File: src/rtl/k_fifo_pkg.sv
// Shared constants and pointer helpers for the k_fifo family.
// Pointers carry one extra wrap bit above the RAM address bits.
package k_fifo_pkg;

    localparam int DATA_SIZE_DEF = 8;
    localparam int ADDR_SIZE_DEF = 1;
    localparam int PTR_W_MAX     = 16;

    // Increment modulo 2**ptr_w; the caller truncates to its own pointer width.
    function automatic logic [PTR_W_MAX-1:0] ptr_inc(
        input logic [PTR_W_MAX-1:0] ptr,
        input int unsigned          ptr_w = ADDR_SIZE_DEF + 1
    );
        logic [PTR_W_MAX-1:0] mask;
        mask = (PTR_W_MAX'(1) << ptr_w) - PTR_W_MAX'(1);
        return (ptr + PTR_W_MAX'(1)) & mask;
    endfunction

endpackage

File: src/rtl/k_dp_ram.sv
// Dual-port register RAM: synchronous write port, asynchronous read port.
// Contents are deliberately not reset.
module k_dp_ram
    import k_fifo_pkg::*;
#(
    parameter int data_size = DATA_SIZE_DEF,
    parameter int addr_size = ADDR_SIZE_DEF
) (
    input  logic                 clk,
    input  logic                 wen,
    input  logic [addr_size-1:0] waddr,
    input  logic [data_size-1:0] wdata,
    input  logic [addr_size-1:0] raddr,
    output logic [data_size-1:0] rdata
);

    localparam int DEPTH = 1 << addr_size;

    logic [data_size-1:0] mem [DEPTH];

    always_ff @(posedge clk) begin
        if (wen) begin
            mem[waddr] <= wdata;
        end
    end

    assign rdata = mem[raddr];

endmodule

File: src/rtl/k_fifo_2deep_ctrl.sv
// First-word-fall-through FIFO controller around k_dp_ram.
// Holds only the wrap-bit pointers; occupancy and flags are derived from them.
module k_fifo_2deep_ctrl
    import k_fifo_pkg::*;
#(
    parameter int data_size = DATA_SIZE_DEF,
    parameter int addr_size = ADDR_SIZE_DEF
) (
    input  logic                 clk,
    input  logic                 rst,
    input  logic [data_size-1:0] in_data,
    input  logic                 in_valid,
    output logic                 in_ready,
    output logic [data_size-1:0] out_data,
    output logic                 out_valid,
    input  logic                 out_ready,
    output logic [addr_size:0]   count,
    output logic                 full,
    output logic                 empty
);

    localparam int PW = addr_size + 1;

    logic [PW-1:0] wptr;
    logic [PW-1:0] rptr;
    logic [PW-1:0] wptr_nxt;
    logic [PW-1:0] rptr_nxt;
    logic          push;
    logic          pop;

    assign wptr_nxt = PW'(ptr_inc(PTR_W_MAX'(wptr), PW));
    assign rptr_nxt = PW'(ptr_inc(PTR_W_MAX'(rptr), PW));

    // Full: same RAM slot, opposite lap.
    assign full      = (wptr == {~rptr[addr_size], rptr[addr_size-1:0]});
    assign empty     = (wptr == rptr);
    assign count     = wptr - rptr;

    // in_ready drops during reset so nothing reaches the RAM while rst is high.
    assign in_ready  = ~full & ~rst;
    assign out_valid = ~empty;
    assign push      = in_valid & in_ready;
    assign pop       = out_valid & out_ready;

    always_ff @(posedge clk) begin
        if (rst) begin
            wptr <= '0;
            rptr <= '0;
        end else begin
            if (push) begin
                wptr <= wptr_nxt;
            end
            if (pop) begin
                rptr <= rptr_nxt;
            end
        end
    end

    k_dp_ram #(
        .data_size (data_size),
        .addr_size (addr_size)
    ) u_ram (
        .clk   (clk),
        .wen   (push),
        .waddr (wptr[addr_size-1:0]),
        .wdata (in_data),
        .raddr (rptr[addr_size-1:0]),
        .rdata (out_data)
    );

endmodule
File: config.mk
export PLATFORM = ihp-sg13g2
export DESIGN_NAME = k_fifo_2deep_ctrl
export DESIGN_NICKNAME = d
export VERILOG_FILES = /design/src/rtl/k_fifo_pkg.sv /design/src/rtl/k_dp_ram.sv /design/src/rtl/k_fifo_2deep_ctrl.sv
export SDC_FILE = /design/constraint.sdc
export NUM_CORES = 1
export LEC_CHECK = 0
export BUFFER_PORTS_ARGS = -buffer_cell sg13g2_buf_1
export CORE_AREA = 18 18 81 84
export CTS_CLUSTER_SIZE = 8
export DETAILED_ROUTE_END_ITERATION = 8
export DIE_AREA = 0 0 99 102
export GPL_TIMING_DRIVEN = 0
export MAX_ROUTING_LAYER = Metal4
export PLACE_DENSITY = 0.72
export SLEW_MARGIN = 25
export SYNTH_ARGS = -nofsm -noshare
export SYNTH_HDL_FRONTEND = slang
export SYNTH_SLANG_ARGS = --single-unit
File: constraint.sdc
create_clock -name clk -period 2.1 [get_ports clk]
set_clock_uncertainty 0.15 [all_clocks]
set_input_delay 0.21 -clock clk [delete_from_list [all_inputs] [get_ports clk]]
set_output_delay 0.21 -clock clk [all_outputs]
set_load 0.005 [all_outputs]
File: ihp-sg13g2_excerpts/config.mk
# From ihp-sg13g2/config.mk (excerpt)
# The design's config.mk overrides what is set with ?=.
export DONT_USE_CELLS += \
sg13g2_lgcp_1 \
sg13g2_sighold \
sg13g2_slgcp_1 \
sg13g2_dfrbp_2
export IO_PLACER_V ?= Metal2
export IO_PLACER_H ?= Metal3
export MIN_ROUTING_LAYER    ?= Metal2
export MAX_ROUTING_LAYER    ?= Metal5
File: ihp-sg13g2_excerpts/tech.lef
# From ihp-sg13g2/lef/sg13g2_tech.lef (excerpt)
LAYER Metal2
  TYPE ROUTING ;
  DIRECTION VERTICAL ;
  PITCH 0.48 ;
  WIDTH 0.20 ;
END Metal2
LAYER Metal3
  TYPE ROUTING ;
  DIRECTION HORIZONTAL ;
  PITCH 0.42 ;
  WIDTH 0.20 ;
END Metal3
LAYER Metal4
  TYPE ROUTING ;
  DIRECTION VERTICAL ;
  PITCH 0.48 ;
  WIDTH 0.20 ;
END Metal4
LAYER Metal5
  TYPE ROUTING ;
  DIRECTION HORIZONTAL ;
  PITCH 0.42 ;
  WIDTH 0.20 ;
END Metal5
# From ihp-sg13g2/lef/sg13g2_stdcell.lef (excerpt)
SITE CoreSite
  CLASS CORE ;
  SIZE 0.48 BY 3.78 ;
END CoreSite
File: ihp-sg13g2_excerpts/setRC.tcl
# From ihp-sg13g2/setRC.tcl (excerpt)
# Resistance in kohm and capacitance in pF, per um of wire. Final timing uses extracted values instead.
set_layer_rc -layer Metal2 -resistance 2.53519E-03 -capacitance 1.69121E-04
set_layer_rc -layer Metal3 -resistance 1.54329E-03 -capacitance 1.82832E-04
set_layer_rc -layer Metal4 -resistance 6.31424E-04 -capacitance 1.66454E-04
set_layer_rc -layer Metal5 -resistance 6.84051E-04 -capacitance 8.57431E-05
set_wire_rc -signal -resistance 2.07259E-03 -capacitance 1.73072E-04
set_wire_rc -clock -resistance 2.48603E-03 -capacitance 1.44812E-04
File: ihp-sg13g2_excerpts/cells.lib
/* Parts of the Liberty data used for synthesis and timing (excerpt, values as in the source). It
   holds, for a selection of cell families, the type with the most total area after synthesis of the
   first run. It also covers part of the worst setup path after synthesis of the first run. Some of
   that path's arcs have their delay table, in full. Of an arc's conditions, only those that set its
   delay on the path are kept. The other tables are samples, cut to their first index points. Other
   cells, attributes and tables are omitted. */
/* ihp-sg13g2/lib/sg13g2_stdcell_typ_1p20V_25C.lib */
library (sg13g2_stdcell_typ_1p20V_25C) {
  delay_model : table_lookup;
  capacitive_load_unit (1,pf);
  leakage_power_unit : "1pW";
  time_unit : "1ns";
  voltage_unit : "1V";
  input_threshold_pct_fall : 50;
  input_threshold_pct_rise : 50;
  nom_temperature : 25;
  nom_voltage : 1.2;
  output_threshold_pct_fall : 50;
  output_threshold_pct_rise : 50;
  slew_lower_threshold_pct_fall : 20;
  slew_lower_threshold_pct_rise : 20;
  slew_upper_threshold_pct_fall : 80;
  slew_upper_threshold_pct_rise : 80;
  operating_conditions (sg13g2_stdcell_typ_1p20V_25C) {
    process : 1;
    temperature : 25;
    voltage : 1.2;
  }
  lu_table_template (TIMING_DELAY_7x7ds1) {
    variable_1 : input_net_transition;
    variable_2 : total_output_net_capacitance;
  }
  power_lut_template (passive_POWER_7x1ds1) {
    variable_1 : input_transition_time;
  }
  cell (sg13g2_a21oi_1) {
    area : 9.072;
    cell_leakage_power : 114.477;
    pin (Y) {
      direction : "output";
      function : "!((A1*A2)+B1)";
    }
    pin (A1) {
      direction : "input";
      capacitance : 0.00301392;
      rise_capacitance : 0.00298592;
      fall_capacitance : 0.00304192;
    }
    pin (A2) {
      direction : "input";
      capacitance : 0.00304949;
      rise_capacitance : 0.00309582;
      fall_capacitance : 0.00300316;
    }
    pin (B1) {
      direction : "input";
      capacitance : 0.00287829;
      rise_capacitance : 0.0029488;
      fall_capacitance : 0.00280779;
    }
  }
  cell (sg13g2_dfrbpq_1) {
    area : 48.9888;
    cell_leakage_power : 510.516;
    pin (Q) {
      direction : "output";
      function : "IQ";
      timing () {
        related_pin : "CLK";
        timing_sense : non_unate;
        timing_type : rising_edge;
        cell_rise (TIMING_DELAY_7x7ds1) {
          index_1 ("0.0186, 0.0966, 0.174, 0.3294, 0.6408, 1.263, 2.5074");
          index_2 ("0.001, 0.0234, 0.039, 0.0648, 0.108, 0.18, 0.3");
          values ( \
            "0.156312, 0.221556, 0.264872, 0.336742, 0.456284, 0.655461, 0.98727", \
            "0.193883, 0.259702, 0.303134, 0.374646, 0.494267, 0.693571, 1.02603", \
            "0.219552, 0.28525, 0.328671, 0.400172, 0.519756, 0.718981, 1.05283", \
            "0.258003, 0.323679, 0.367198, 0.438686, 0.558207, 0.75734, 1.0894", \
            "0.313349, 0.378983, 0.422406, 0.494019, 0.613563, 0.812697, 1.14462", \
            "0.389671, 0.455303, 0.498808, 0.570266, 0.689911, 0.889149, 1.22102", \
            "0.492522, 0.55849, 0.601935, 0.673454, 0.793027, 0.992345, 1.32417" \
          );
        }
      }
    }
    pin (CLK) {
      direction : "input";
      capacitance : 0.00276968;
      rise_capacitance : 0.00296935;
      fall_capacitance : 0.00253673;
      internal_power () {
        rise_power (passive_POWER_7x1ds1) {
          index_1 ("0.0186, 0.0966, 0.174");
          values ( \
            "0.0110468, 0.0106605, 0.0106869" \
          );
        }
      }
    }
    pin (D) {
      direction : "input";
      capacitance : 0.00141962;
      rise_capacitance : 0.00140953;
      fall_capacitance : 0.00142972;
    }
    pin (RESET_B) {
      direction : "input";
      capacitance : 0.00508666;
      rise_capacitance : 0.00509659;
      fall_capacitance : 0.00507838;
    }
    ff (IQ,IQN) {
      clear : "RESET_B'";
      clocked_on : "CLK";
      next_state : "D";
    }
  }
  cell (sg13g2_mux2_1) {
    area : 18.144;
    cell_leakage_power : 246.339;
    pin (X) {
      direction : "output";
      function : "(!S*A0)+(S*A1)";
    }
    pin (A0) {
      direction : "input";
      capacitance : 0.00278055;
      rise_capacitance : 0.00282301;
      fall_capacitance : 0.00273808;
    }
    pin (A1) {
      direction : "input";
      capacitance : 0.00288461;
      rise_capacitance : 0.0029269;
      fall_capacitance : 0.00284232;
    }
    pin (S) {
      direction : "input";
      capacitance : 0.00505031;
      rise_capacitance : 0.00509659;
      fall_capacitance : 0.00500403;
    }
  }
  cell (sg13g2_mux2_2) {
    area : 19.9584;
    pin (X) {
      direction : "output";
      function : "(!S*A0)+(S*A1)";
      timing () {
        related_pin : "S";
        timing_sense : negative_unate;
        timing_type : combinational;
        when : "(A0 * !A1)";
        cell_fall (TIMING_DELAY_7x7ds1) {
          index_1 ("0.0186, 0.0966, 0.174, 0.3294, 0.6408, 1.263, 2.5074");
          index_2 ("0.001, 0.0468, 0.078, 0.1296, 0.216, 0.36, 0.6");
          values ( \
            "0.15996, 0.238554, 0.27659, 0.335951, 0.43254, 0.592519, 0.858846", \
            "0.193317, 0.272163, 0.310003, 0.369416, 0.466192, 0.626262, 0.892759", \
            "0.214624, 0.293276, 0.331283, 0.390525, 0.48729, 0.647503, 0.913652", \
            "0.245266, 0.323874, 0.36169, 0.42102, 0.517797, 0.677954, 0.944068", \
            "0.28999, 0.36845, 0.406695, 0.465923, 0.56268, 0.722743, 0.98889", \
            "0.352524, 0.431608, 0.469421, 0.528779, 0.62552, 0.785975, 1.05203", \
            "0.437078, 0.517357, 0.555379, 0.61486, 0.71183, 0.872073, 1.13843" \
          );
        }
      }
    }
    pin (A0) {
      direction : "input";
      capacitance : 0.00277208;
      rise_capacitance : 0.00281155;
      fall_capacitance : 0.0027326;
    }
    pin (A1) {
      direction : "input";
      capacitance : 0.00287527;
      rise_capacitance : 0.00291488;
      fall_capacitance : 0.00283566;
    }
    pin (S) {
      direction : "input";
      capacitance : 0.00504218;
      rise_capacitance : 0.0050886;
      fall_capacitance : 0.00499575;
    }
  }
  cell (sg13g2_nor4_2) {
    area : 21.7728;
    pin (Y) {
      direction : "output";
      function : "!(A+B+C+D)";
      timing () {
        related_pin : "D";
        timing_sense : negative_unate;
        timing_type : combinational;
        cell_rise (TIMING_DELAY_7x7ds1) {
          index_1 ("0.0186, 0.0966, 0.174, 0.3294, 0.6408, 1.263, 2.5074");
          index_2 ("0.001, 0.0468, 0.078, 0.1296, 0.216, 0.36, 0.6");
          values ( \
            "0.0622659, 0.339914, 0.524625, 0.829638, 1.33947, 2.18925, 3.60652", \
            "0.0865372, 0.365531, 0.550956, 0.856861, 1.36738, 2.21835, 3.6346", \
            "0.10441, 0.392836, 0.578081, 0.88404, 1.39485, 2.24543, 3.66182", \
            "0.129409, 0.45039, 0.636735, 0.941819, 1.453, 2.30386, 3.72115", \
            "0.166101, 0.55329, 0.753328, 1.06395, 1.57442, 2.42375, 3.84058", \
            "0.220015, 0.705173, 0.942359, 1.28658, 1.81679, 2.66525, 4.07752", \
            "0.301002, 0.919793, 1.21571, 1.63282, 2.23821, 3.14494, 4.57077" \
          );
        }
      }
    }
    pin (A) {
      direction : "input";
      capacitance : 0.00575888;
      rise_capacitance : 0.00569235;
      fall_capacitance : 0.0058254;
    }
    pin (B) {
      direction : "input";
      capacitance : 0.00571716;
      rise_capacitance : 0.00569981;
      fall_capacitance : 0.0057345;
    }
    pin (C) {
      direction : "input";
      capacitance : 0.00567206;
      rise_capacitance : 0.00570015;
      fall_capacitance : 0.00564397;
    }
    pin (D) {
      direction : "input";
      capacitance : 0.00553397;
      rise_capacitance : 0.00571868;
      fall_capacitance : 0.00534926;
    }
  }
}
# Word level (Yosys, flattened, before mapping)

Memories as Yosys holds them, arrays and structs flattened. A register that Yosys moved wholly into a read port is not among the register bits.
Index checks and enable logic that the tools add are counted.

Flip-flop bits (word level): 4
Bits in writable memories: 16
Bits of input ports: 12
Output and inout bits: 14
Word-level logic and storage cells: 19
Memories: 1

Add/sub/neg operators: 3
Equal/unequal tests: 2
Muxes and demuxes: 4
Bitwise operators: 7

Memories:

| name      | words | width | rd ports | clocked after Yosys merged registers in | write ports | line           | RTL |
|---|---|---|---|---|---|---|---|
| u_ram.mem | 2     | 8     | 1        | 1                                       | 1           | k_dp_ram.sv:19 | `logic [data_size-1:0] mem [DEPTH];` |

Operator list:

| cell                | count |
|---|---|
| $add 2x1->2 const B | 2 |
| $eq 2x2->1          | 2 |
| $mux 1              | 4 |
| $not 1->1           | 4 |
| $and 1x1->1         | 3 |
| $sub 2x2->2         | 1 |

# Depth between registers and ports, before layout

Gate-level depths: netlist of the first run.

Word-level depth: 7
Gate-level depth with buffers: 5

# Hierarchy

A second synthesis of the first run with hierarchy kept.

Cell total of the unflattened synthesis: 82
Area total of the unflattened synthesis: 1825.3 um^2

Modules (own cells, without submodules):

| module            | instances | cells an instance | area each (um^2) | sequential area each (um^2) |
|---|---|---|---|---|
| k_dp_ram          | 1         | 45                | 1282.8           | 783.8 |
| k_fifo_2deep_ctrl | 1         | 37                | 542.5            | 196.0 |

# Least setup slack after synthesis of the first run

No wires, ideal clock.

Path type: register -> register
From: register rptr[1]
To: memory u_ram.mem[0][0] (netlist name)
Setup time: 0.124 ns
Data arrival time: 1.046 ns
Data required time: 1.826 ns
Slack: 0.780 ns
Stages on the path, launching flop included: 5
Buffers on the path: 0
Clock period less this slack: 1.320 ns
Path through: dfrbpq_1 -> xnor2_1 -> nor2_1 -> nor4_2 -> mux2_2

Longest elaborated chain between the ends: 7

Ends and longest elaborated chain:

| item                         | line                    | RTL |
|---|---|---|
| start: declaration           | k_fifo_2deep_ctrl.sv:25 | `logic [PW-1:0] rptr;` |
| start signal: assignment     | k_fifo_2deep_ctrl.sv:54 | `rptr <= rptr_nxt;` |
| $not 1->1                    | k_fifo_2deep_ctrl.sv:35 | `assign full = (wptr == {~rptr[addr_size], rptr[addr_size-1:0]});` |
| $eq 2x2->1                   | k_fifo_2deep_ctrl.sv:35 |  |
| $not 1->1                    | k_fifo_2deep_ctrl.sv:40 | `assign in_ready = ~full & ~rst;` |
| $and 1x1->1                  | k_fifo_2deep_ctrl.sv:40 |  |
| $and 1x1->1                  | k_fifo_2deep_ctrl.sv:42 | `assign push = in_valid & in_ready;` |
| $mux 1                       | k_dp_ram.sv:22          | `if (wen) begin` |
| $mux 1 (implied by the code) | k_dp_ram.sv:23          | `mem[waddr] <= wdata;` |
| end: declaration             | k_dp_ram.sv:19          |  |

No other way between the ends.

# Worst setup path after layout of the first run

From: register wptr[1]
To: memory u_ram.mem[0][2] (netlist name)

Longest elaborated chain between the ends: 6

Ends and longest elaborated chain:

| item                         | line                    | RTL |
|---|---|---|
| start: declaration           | k_fifo_2deep_ctrl.sv:24 | `logic [PW-1:0] wptr;` |
| start signal: assignment     | k_fifo_2deep_ctrl.sv:51 | `wptr <= wptr_nxt;` |
| $eq 2x2->1                   | k_fifo_2deep_ctrl.sv:35 |  |
| $not 1->1                    | k_fifo_2deep_ctrl.sv:40 |  |
| $and 1x1->1                  | k_fifo_2deep_ctrl.sv:40 |  |
| $and 1x1->1                  | k_fifo_2deep_ctrl.sv:42 |  |
| $mux 1                       | k_dp_ram.sv:22          |  |
| $mux 1 (implied by the code) | k_dp_ram.sv:23          |  |

No other way between the ends.

# Use of the excerpt's cells after synthesis of the first run

Instances and area:

| cell                          | count | total area (um^2) |
|---|---|---|
| dfrbpq_1                      | 21    | 1028.8 |
| mux2_1                        | 16    | 290.3 |
| mux2_2                        | 8     | 159.7 |
| a21oi_1                       | 8     | 72.6 |
| nor4_2                        | 2     | 43.5 |
| types not in the excerpt (12) | 26    | 232.2 |
| all cells                     | 81    | 1827.1 |

# Slew, load and delay along the worst setup path after synthesis of the first run

No wires, ideal clock.

Path type: register -> register
Launch clock arrival: 0.0000 ns

Arc by arc:

| cell     | pins     | edges        | slew at the input (ns) | output load (pF) | arc delay (ns) |
|---|---|---|---|---|---|
| dfrbpq_1 | CLK to Q | rise to rise | 0.0000                 | 0.0146           | 0.1868 |
| xnor2_1  | A to Y   | rise to rise | 0.0693                 | 0.0195           | 0.1837 |
| nor2_1   | B to Y   | rise to fall | 0.1904                 | 0.0105           | 0.0998 |
| nor4_2   | D to Y   | fall to rise | 0.0711                 | 0.0407           | 0.3201 |
| mux2_2   | S to X   | rise to fall | 0.3951                 | 0.0014           | 0.2554 |

Data arrival time: 1.0458 ns
Data required time: 1.8261 ns
Slack: 0.7803 ns

==> summary.md, run 1 <==
| Metric | Value |
|---|---|
| Number of unique standard cell types used by synthesis | 17 |
| Worst-margin pin slew | 0.548 ns |
| Minimum clock period | 1.65 ns |
| Drt pass-1 iters | 3 |
| Element type at the critical path start | register |
| Placement Setup Slack | 0.464 ns |
| Multi-input logic area | 748 um^2 |
| Die Area | 0.0101 mm^2 |
| Total Power | 1.01 mW |
| Leak | 116 nW |
| Post-CTS sizing | 0 |
| Register-to-Register Path Depth | 4 |
| Initial antenna violation count | 0 |
| Design area | 0.00223 mm^2 |
| Remaining global-route overflow | 0 |
| Max-fanout violation count | 0 |
| Hold_ws | 0.0480 ns |
| Slew Viols, Final | 0 |
| Fillers | 242 |
| Final wirelength | 2980 um |
| First DRT Iteration DRCs | 43 |
| Worst slew margin | 0.781 |
| Dpl cell area | 0.00217 mm^2 |
| Root buffer cell | buf_2 |
| MaxCap Viol Count | 0 |
| WP data arrival | 1.58 ns |
| Switch Pwr | 0.188 mW |
| Post-Syn Instances | 81 |
| Commonest non-fill, non-tap cell in the layout | buf_1 |
| Sequential share of the synthesized area | 0.563 |
| Antenna Diode Count | 0 |
| Max Buffers Root-to-Sink | 2 |
| Drt wl/cell | 21.9 um |
| Final-report hold violation count | 0 |
| All-Layer GR Usage | 0.0639 |
| Die Y | 102 um |
| Sequential cell area | 0.00103 mm^2 |
| Crit Path Class | register to register |
| YS warnings | 1 |
| Final Setup Violations | 0 |
| Share of layout cells above drive strength 1 | 0.118 |
| Final WS setup | 0.454 ns |
| Critical path required time | 2.03 ns |
| Max H-tree Level | 2 |
| Share of total power in combinational logic | 0.183 |
| Vias per Instance | 5.05 |
| Rows | 17 |
| Post-CTS Setup Bufs | 0 |
| Layout area overhead | 22.0% |
| Pwr dens | 455 mW/mm^2 |
| Via count | 687 |
| Fmax achieved | 608 MHz |
| Clk sink count | 21 |
| Seq cells post-synth | 21 |
| Die outline width | 99 um |
| Setup tns final | 0 ns |
| Largest net degree at the start of global routing | 9 |
| Final Wtd Congestion | 0.655 |
| RSZ-0062 raised after global routing | false |
| Clock power share | 0.137 |
| Hold Path Depth | 3 |
| Hold WC Path Type | input pin to register |
| Cell area after synthesis | 0.00183 mm^2 |
| Endpoint type of the worst setup path | register |
| DRC violations left | 0 |
| Maximum net fanout on the critical path | 8 |
| Number of global-route vias before repair | 765 |
| First-pass GRT wire length | 4850 um |
| CTS Buf Count | 5 |
| Initial core utilization | 0.456 |
| R2r setup slk | 0.45 ns |
| Sw Share | 0.186 |
| Status | completed |
| Post-DP HPWL | 2310 um |
| Later-pin clock latency in the skew report | 0.20 ns |
| Antenna-violating nets left | 0 |
| Commonest non-fill, non-tap cells in the layout | 30 x buf_1, 21 x dfrbpq_1, 21 x tiehi, 16 x mux2_1 |
| Port-buffer cells | 25 |
| Core Area | 0.00401 mm^2 |
| Syn avg cell area | 22.6 um^2 |
| Sequential power share | 0.681 |
| Worst VDD drop | 1.72 mV |
| N_taps | 0 |
| Fin crit share | 0.784 |
| CTS tree | built |
| Io pins | 26 |
| P_int | 0.825 mW |
| Nets@finish | 147 |
| Hold-fix buffers, CTS | 0 |
| Worst-path clk slew | 0.07 ns |
## through the flow
step,std cells,utilization
floorplan,101,-
global placement,126,0.537
detailed placement,128,0.541
CTS,136,0.556
global route,136,0.556
finish,136,0.556
## cells in the mapped netlist (all sizes together)
cell type / instances / share of area
mux2: 24 / 0.25
dfrbpq: 21 / 0.56
a21oi: 8 / 0.040
inv: 4 / 0.012
nor2: 4 / 0.016
nor2b: 4 / 0.020
buf: 3 / 0.012
o21ai: 3 / 0.015
nor4: 2 / 0.024
xnor2: 2 / 0.016
and3: 1 / 0.0070
nand3: 1 / 0.0050
nor3: 1 / 0.0050
or3: 1 / 0.0079
tiehi: 1 / 0.0040
xor2: 1 / 0.0079
## cell type report
class / instances / share of cell area
buffer: 3 / 0.00976
clock buffer: 5 / 0.0203
clock inverter: 3 / 0.00732
inverter: 4 / 0.00976
multi-input combinational: 52 / 0.335
sequential: 21 / 0.461
tie: 21 / 0.0683
timing repair buffer: 27 / 0.0879
## cell families after synthesis
logic type / after synthesis / share of synthesized area
other cells: 1 / 0.00397
xor+xnor: 3 / 0.0238
flops: 21 / 0.563
mux: 24 / 0.246
simple gates: 14 / 0.0844
buf+inv: 7 / 0.0238
compound gates: 11 / 0.0546
## power groups by stage
stage | clock network, mW | registers (mW) | logic (mW)
floorplan | 0 | 0.689 | 0.129
global placement | 0 | 0.696 | 0.180
detailed placement | 0 | 0.702 | 0.187
CTS | 0.143 | 0.692 | 0.189
global route | 0.163 | 0.698 | 0.208
finish | 0.138 | 0.690 | 0.185
## critical path: stages, from the launching register on
cell	delay, ns
dfrbpq_1	0.24
xnor2_1	0.26
nor2_1	0.15
nor4_2	0.45
mux2_2	0.28
## metal layers
metal	vias up	track usage	wire, um
Metal2	295	0.127	1760
Metal5	-	-	0
Metal4	0	0	21
Metal3	6	0.0643	1200
Metal1	386	-	-
## state kept, by name, indices dropped and copies added (netlist names), named ones only
register / cells
u_ram.mem: 16
rptr: 2
wptr: 2
## worst paths after layout
kind / start / endpoint
setup / recovery: wptr[1]$_SDFFE_PP0P_ / u_ram.mem[0][2]$_DFFE_PP_
hold / removal: in_valid / wptr[1]$_SDFFE_PP0P_
setup reg to reg: wptr[1]$_SDFFE_PP0P_ / u_ram.mem[0][2]$_DFFE_PP_
hold reg to reg: u_ram.mem[1][2]$_DFFE_PP_ / u_ram.mem[1][2]$_DFFE_PP_
No activity file was read; power rests on OpenSTA's default activity.
==> run 2: changes to the inputs <==
--- a/config.mk
+++ b/config.mk
@@ -5,6 +5,7 @@
 export SDC_FILE = /design/constraint.sdc
 export NUM_CORES = 1
 export LEC_CHECK = 0
+export ABC_AREA = 1
 export BUFFER_PORTS_ARGS = -buffer_cell sg13g2_buf_1
 export CORE_AREA = 18 18 81 84
 export CTS_CLUSTER_SIZE = 8
@@ -12,7 +13,7 @@
 export DIE_AREA = 0 0 99 102
 export GPL_TIMING_DRIVEN = 0
 export MAX_ROUTING_LAYER = Metal4
-export PLACE_DENSITY = 0.72
+export PLACE_DENSITY = 0.74
 export SLEW_MARGIN = 25
 export SYNTH_ARGS = -nofsm -noshare
 export SYNTH_HDL_FRONTEND = slang
==> constraint.sdc (replaced) <==
create_clock -name clk -period 1.68 [get_ports clk]
set_clock_uncertainty 0.15 [all_clocks]
set_input_delay 0.168 -clock clk [delete_from_list [all_inputs] [get_ports clk]]
set_output_delay 0.168 -clock clk [all_outputs]
set_load 0.005 [all_outputs]
==> run 2 against run 1 <==
Net effect:
- cell count rose by 32%
- global-route usage up 0.48 points
- via count is 23% higher
- highest routed layer unchanged
==> summary.md, run 2 <==
| Metric | Value |
|---|---|
| Worst-path clk slew | 0.06 ns (about the same) |
| Top flop regs | u_ram.mem x16, rptr x2, wptr x2 |
| Fin crit share | 0.855 |
| Final Setup Violations | 0 (unchanged) |
| Minimum clock period | 1.44 ns |
| Number of global-route vias before repair | 903 (+18%) |
| Core Area | 0.00401 mm^2 (unchanged) |
| Worst slew margin | 0.897 (+0.116) |
| Clock power share | 0.143 (+0.006) |
| DRC violations left | 0 (unchanged) |
| Post-DP HPWL | 2440 um (+5.4%) |
| Remaining global-route overflow | 0 (unchanged) |
| Antenna Diode Count | 0 (unchanged) |
| Drt pass-1 iters | 3 (unchanged) |
| Seq cells post-synth | 21 (unchanged) |
| Fmax achieved | 696 MHz |
| Setup tns final | 0 ns (unchanged) |
| Largest register FFs | 16 (unchanged) |
| Synth area leader | dfrbpq_1 |
| Share of total power in combinational logic | 0.179 (-0.004) |
| Layout area overhead | 28.9% |
| Largest cells by area after synthesis | dfrbpq_1 54%, nand2_1 15%, mux2_1 7.6%, inv_1 4.3%, o21ai_1 3.8% |
| Count leader, synth | nand2_1 |
| Critical path, cell by cell | dlygate4sd3_1 -> buf_1 -> inv_1 -> nand3_1 -> buf_8 -> buf_16 -> buf_1 -> o21ai_1 |
| Largest net degree at the start of global routing | 9 (unchanged) |
| Rows | 17 (unchanged) |
| Final wirelength | 3290 um (+10%) |
| Cell area after synthesis | 0.00190 mm^2 (+4.2%) |
| Worst-margin pin slew | 0.258 ns (-0.291 ns) |
| N_taps | 0 (unchanged) |
| Worst VDD drop | 2.36 mV (+37%) |
| Post-CTS Setup Bufs | 0 (unchanged) |
| Critical path buffer and inverter count | 6 (+6) |
| Most used DFF post-synth | dfrbpq_1 |
| Status | completed |
| RSZ-0062 raised after global routing | false |
| Initial antenna violation count | 0 (unchanged) |
| Post-CTS sizing | 0 (unchanged) |
| Max Buffers Root-to-Sink | 2 (unchanged) |
| Share of the synthesized area in the top cell type | 0.541 (-0.0225) |
| Sequential power share | 0.677 (-0.004) |
| Die Y | 102 um (unchanged) |
| Sw Share | 0.202 (+0.0164) |
| Die Area | 0.0101 mm^2 (unchanged) |
| Drt wl/cell | 18.4 um (-16%) |
| Root buffer cell | buf_2 |
| R2r setup slk | 0.28 ns (-0.17 ns) |
| CTS Buf Count | 5 (unchanged) |
| Element type at the critical path start | input pin |
| Final Wtd Congestion | 0.644 (-1.7%) |
| Crit-path leading delay family | buffers and inverters |
| Fillers | 227 (-6.2%) |
| Max incr delay on CP | 0.36 ns (-0.09 ns) |
| Pwr dens | 505 mW/mm^2 (+11%) |
| Post-Syn Instances | 115 (+42%) |
| Nets@finish | 190 (+29%) |
| Initial core utilization | 0.475 (+0.0190) |
| Hold_ws | 0.0170 ns (-0.0310 ns) |
| Commonest non-fill, non-tap cells in the layout | 39 x nand2_1, 28 x buf_1, 21 x dfrbpq_1, 21 x tiehi, 18 x inv_1 |
| Antenna-violating nets left | 0 (unchanged) |
| Critical Path Slowest Stage Cell | dlygate4sd3_1 |
| Commonest non-fill, non-tap cell in the layout | nand2_1 |
| Max-fanout violation count | 0 (unchanged) |
| Endpoint type of the worst setup path | register |
| Maximum net fanout on the critical path | 8 (unchanged) |
| Crit Path Class | input pin to register |
| Largest Register | u_ram.mem |
| Cell seen most often among critical-path stages | buf_1 |
| Port-buffer cells | 25 (unchanged) |
| Sequential share of the synthesized area | 0.541 (-0.0225) |
| YS warnings | 1 (unchanged) |
| Critical path required time | 1.59 ns (-0.44 ns) |
| First-pass GRT wire length | 5360 um (+10%) |
| WP data arrival | 1.35 ns (-0.23 ns) |
| Die outline width | 99 um (unchanged) |
| Share of layout cells above drive strength 1 | 0.0559 (-0.0618) |
| All-Layer GR Usage | 0.0687 (+0.00475) |
| Hold WC Path Type | input pin to register |
| Leak | 108 nW (-7.1%) |
| Hold-fix buffers, CTS | 8 (+8) |
| Syn avg cell area | 16.6 um^2 (-27%) |
| Via count | 847 (+23%) |
| Clk sink count | 21 (unchanged) |
| CTS tree | built |
| Slew Viols, Final | 0 (unchanged) |
| P_int | 0.988 mW (+20%) |
| First DRT Iteration DRCs | 24 (-44%) |
| Vias per Instance | 4.73 (-6.3%) |
| Later-pin clock latency in the skew report | 0.20 ns (about the same) |
| Synth top cells by count | 39 x nand2_1, 21 x dfrbpq_1, 15 x inv_1 |
| Switch Pwr | 0.251 mW (+33%) |
| Number of unique standard cell types used by synthesis | 18 (+1) |
| Io pins | 26 (unchanged) |
| MaxCap Viol Count | 0 (unchanged) |
| Final-report hold violation count | 0 (unchanged) |
| Max H-tree Level | 2 (unchanged) |
[run 2: changes by cell type after synthesis, moves of 4 or more]
cell and change:
nor2b_1 -4, nand2_1 +39, a21oi_1 -5, mux2_2 -8, mux2_1 -8, inv_1 +11, o21ai_1 +5
[run 2: power by group through the flow]
| stage | clock [mW] | combinational, mW | sequential (mW) |
|---|---|---|---|
| 3_5_place_dp | 0 | 0.212 | 0.853 |
| 6_report | 0.177 | 0.222 | 0.839 |
| 2_1_floorplan | 0 | 0.141 | 0.844 |
| 4_1_cts | 0.185 | 0.225 | 0.841 |
| 3_3_place_gp | 0 | 0.205 | 0.850 |
| 5_1_grt | 0.210 | 0.252 | 0.845 |
[run 2: path summary, 6_finish.rpt]
| check | start | endpoint | cells past startpoint |
|---|---|---|---|
| worst max-delay path | rst | u_ram.mem[1][6]$_DFFE_PP_ | 8 |
| worst min-delay path | out_ready | rptr[1]$_SDFFE_PP0P_ | 3 |
| worst max register to register | rptr[1]$_SDFFE_PP0P_ | u_ram.mem[1][6]$_DFFE_PP_ | 8 |
| worst min register to register | u_ram.mem[1][0]$_DFFE_PP_ | u_ram.mem[1][0]$_DFFE_PP_ | 2 |
[run 2: area by class of cell]
cell class,count,area [um^2],area share
plain buffers,4,85.3,0.0348
flip-flops and latches,21,1030,0.419
repair buffers,36,343,0.140
inverters,15,81.6,0.0333
multi-input cells,74,700,0.286
tie cells,21,152,0.0621
clock inverters,3,16.3,0.00666
clock buffers,5,45.4,0.0185
[run 2: kinds of logic (layout without fill, tap and decap cells)]
logic type,Yosys count,count (layout),share of synthesized area
XOR/XNOR,5,5,0.0381
multiplexers,8,8,0.0763
AO/OA/AOI/OAI,11,11,0.0524
AND/OR/NAND/NOR,50,50,0.201
buffers and inverters,19,63,0.0877
flip-flops,21,21,0.541
other,1,21,0.00381
[run 2: per-stage QoR]
| step | util | setup slack [ns] | std cells | total power, mW | instance area (um^2) |
|---|---|---|---|---|---|
| finish | 0.612 | 0.243 | 179 | 1.24 | 2450 |
| global route | 0.612 | 0.176 | 179 | 1.31 | 2450 |
| CTS | 0.608 | 0.251 | 178 | 1.25 | 2440 |
| detailed placement | 0.560 | 0.276 | 162 | 1.07 | 2240 |
| global placement | 0.556 | 0.528 | 160 | 1.06 | 2230 |
| floorplan | - | 0.652 | 135 | 0.985 | 2050 |
[run 2: per-layer routing]
layer   vias to the layer above  part of all wire  routed length (um)  track usage
Metal1                      479                 -                   -            -
Metal2                      366              0.56                1850        0.126
Metal3                        2              0.43                1430       0.0777
Metal4                        0            0.0027                   9            0
Metal5                        -                 0                   0            -
[run 2: worst min-delay path: stages]
cell and delay (ns):
buf_1 0.06, nand3_1 0.04, a21oi_1 0.06
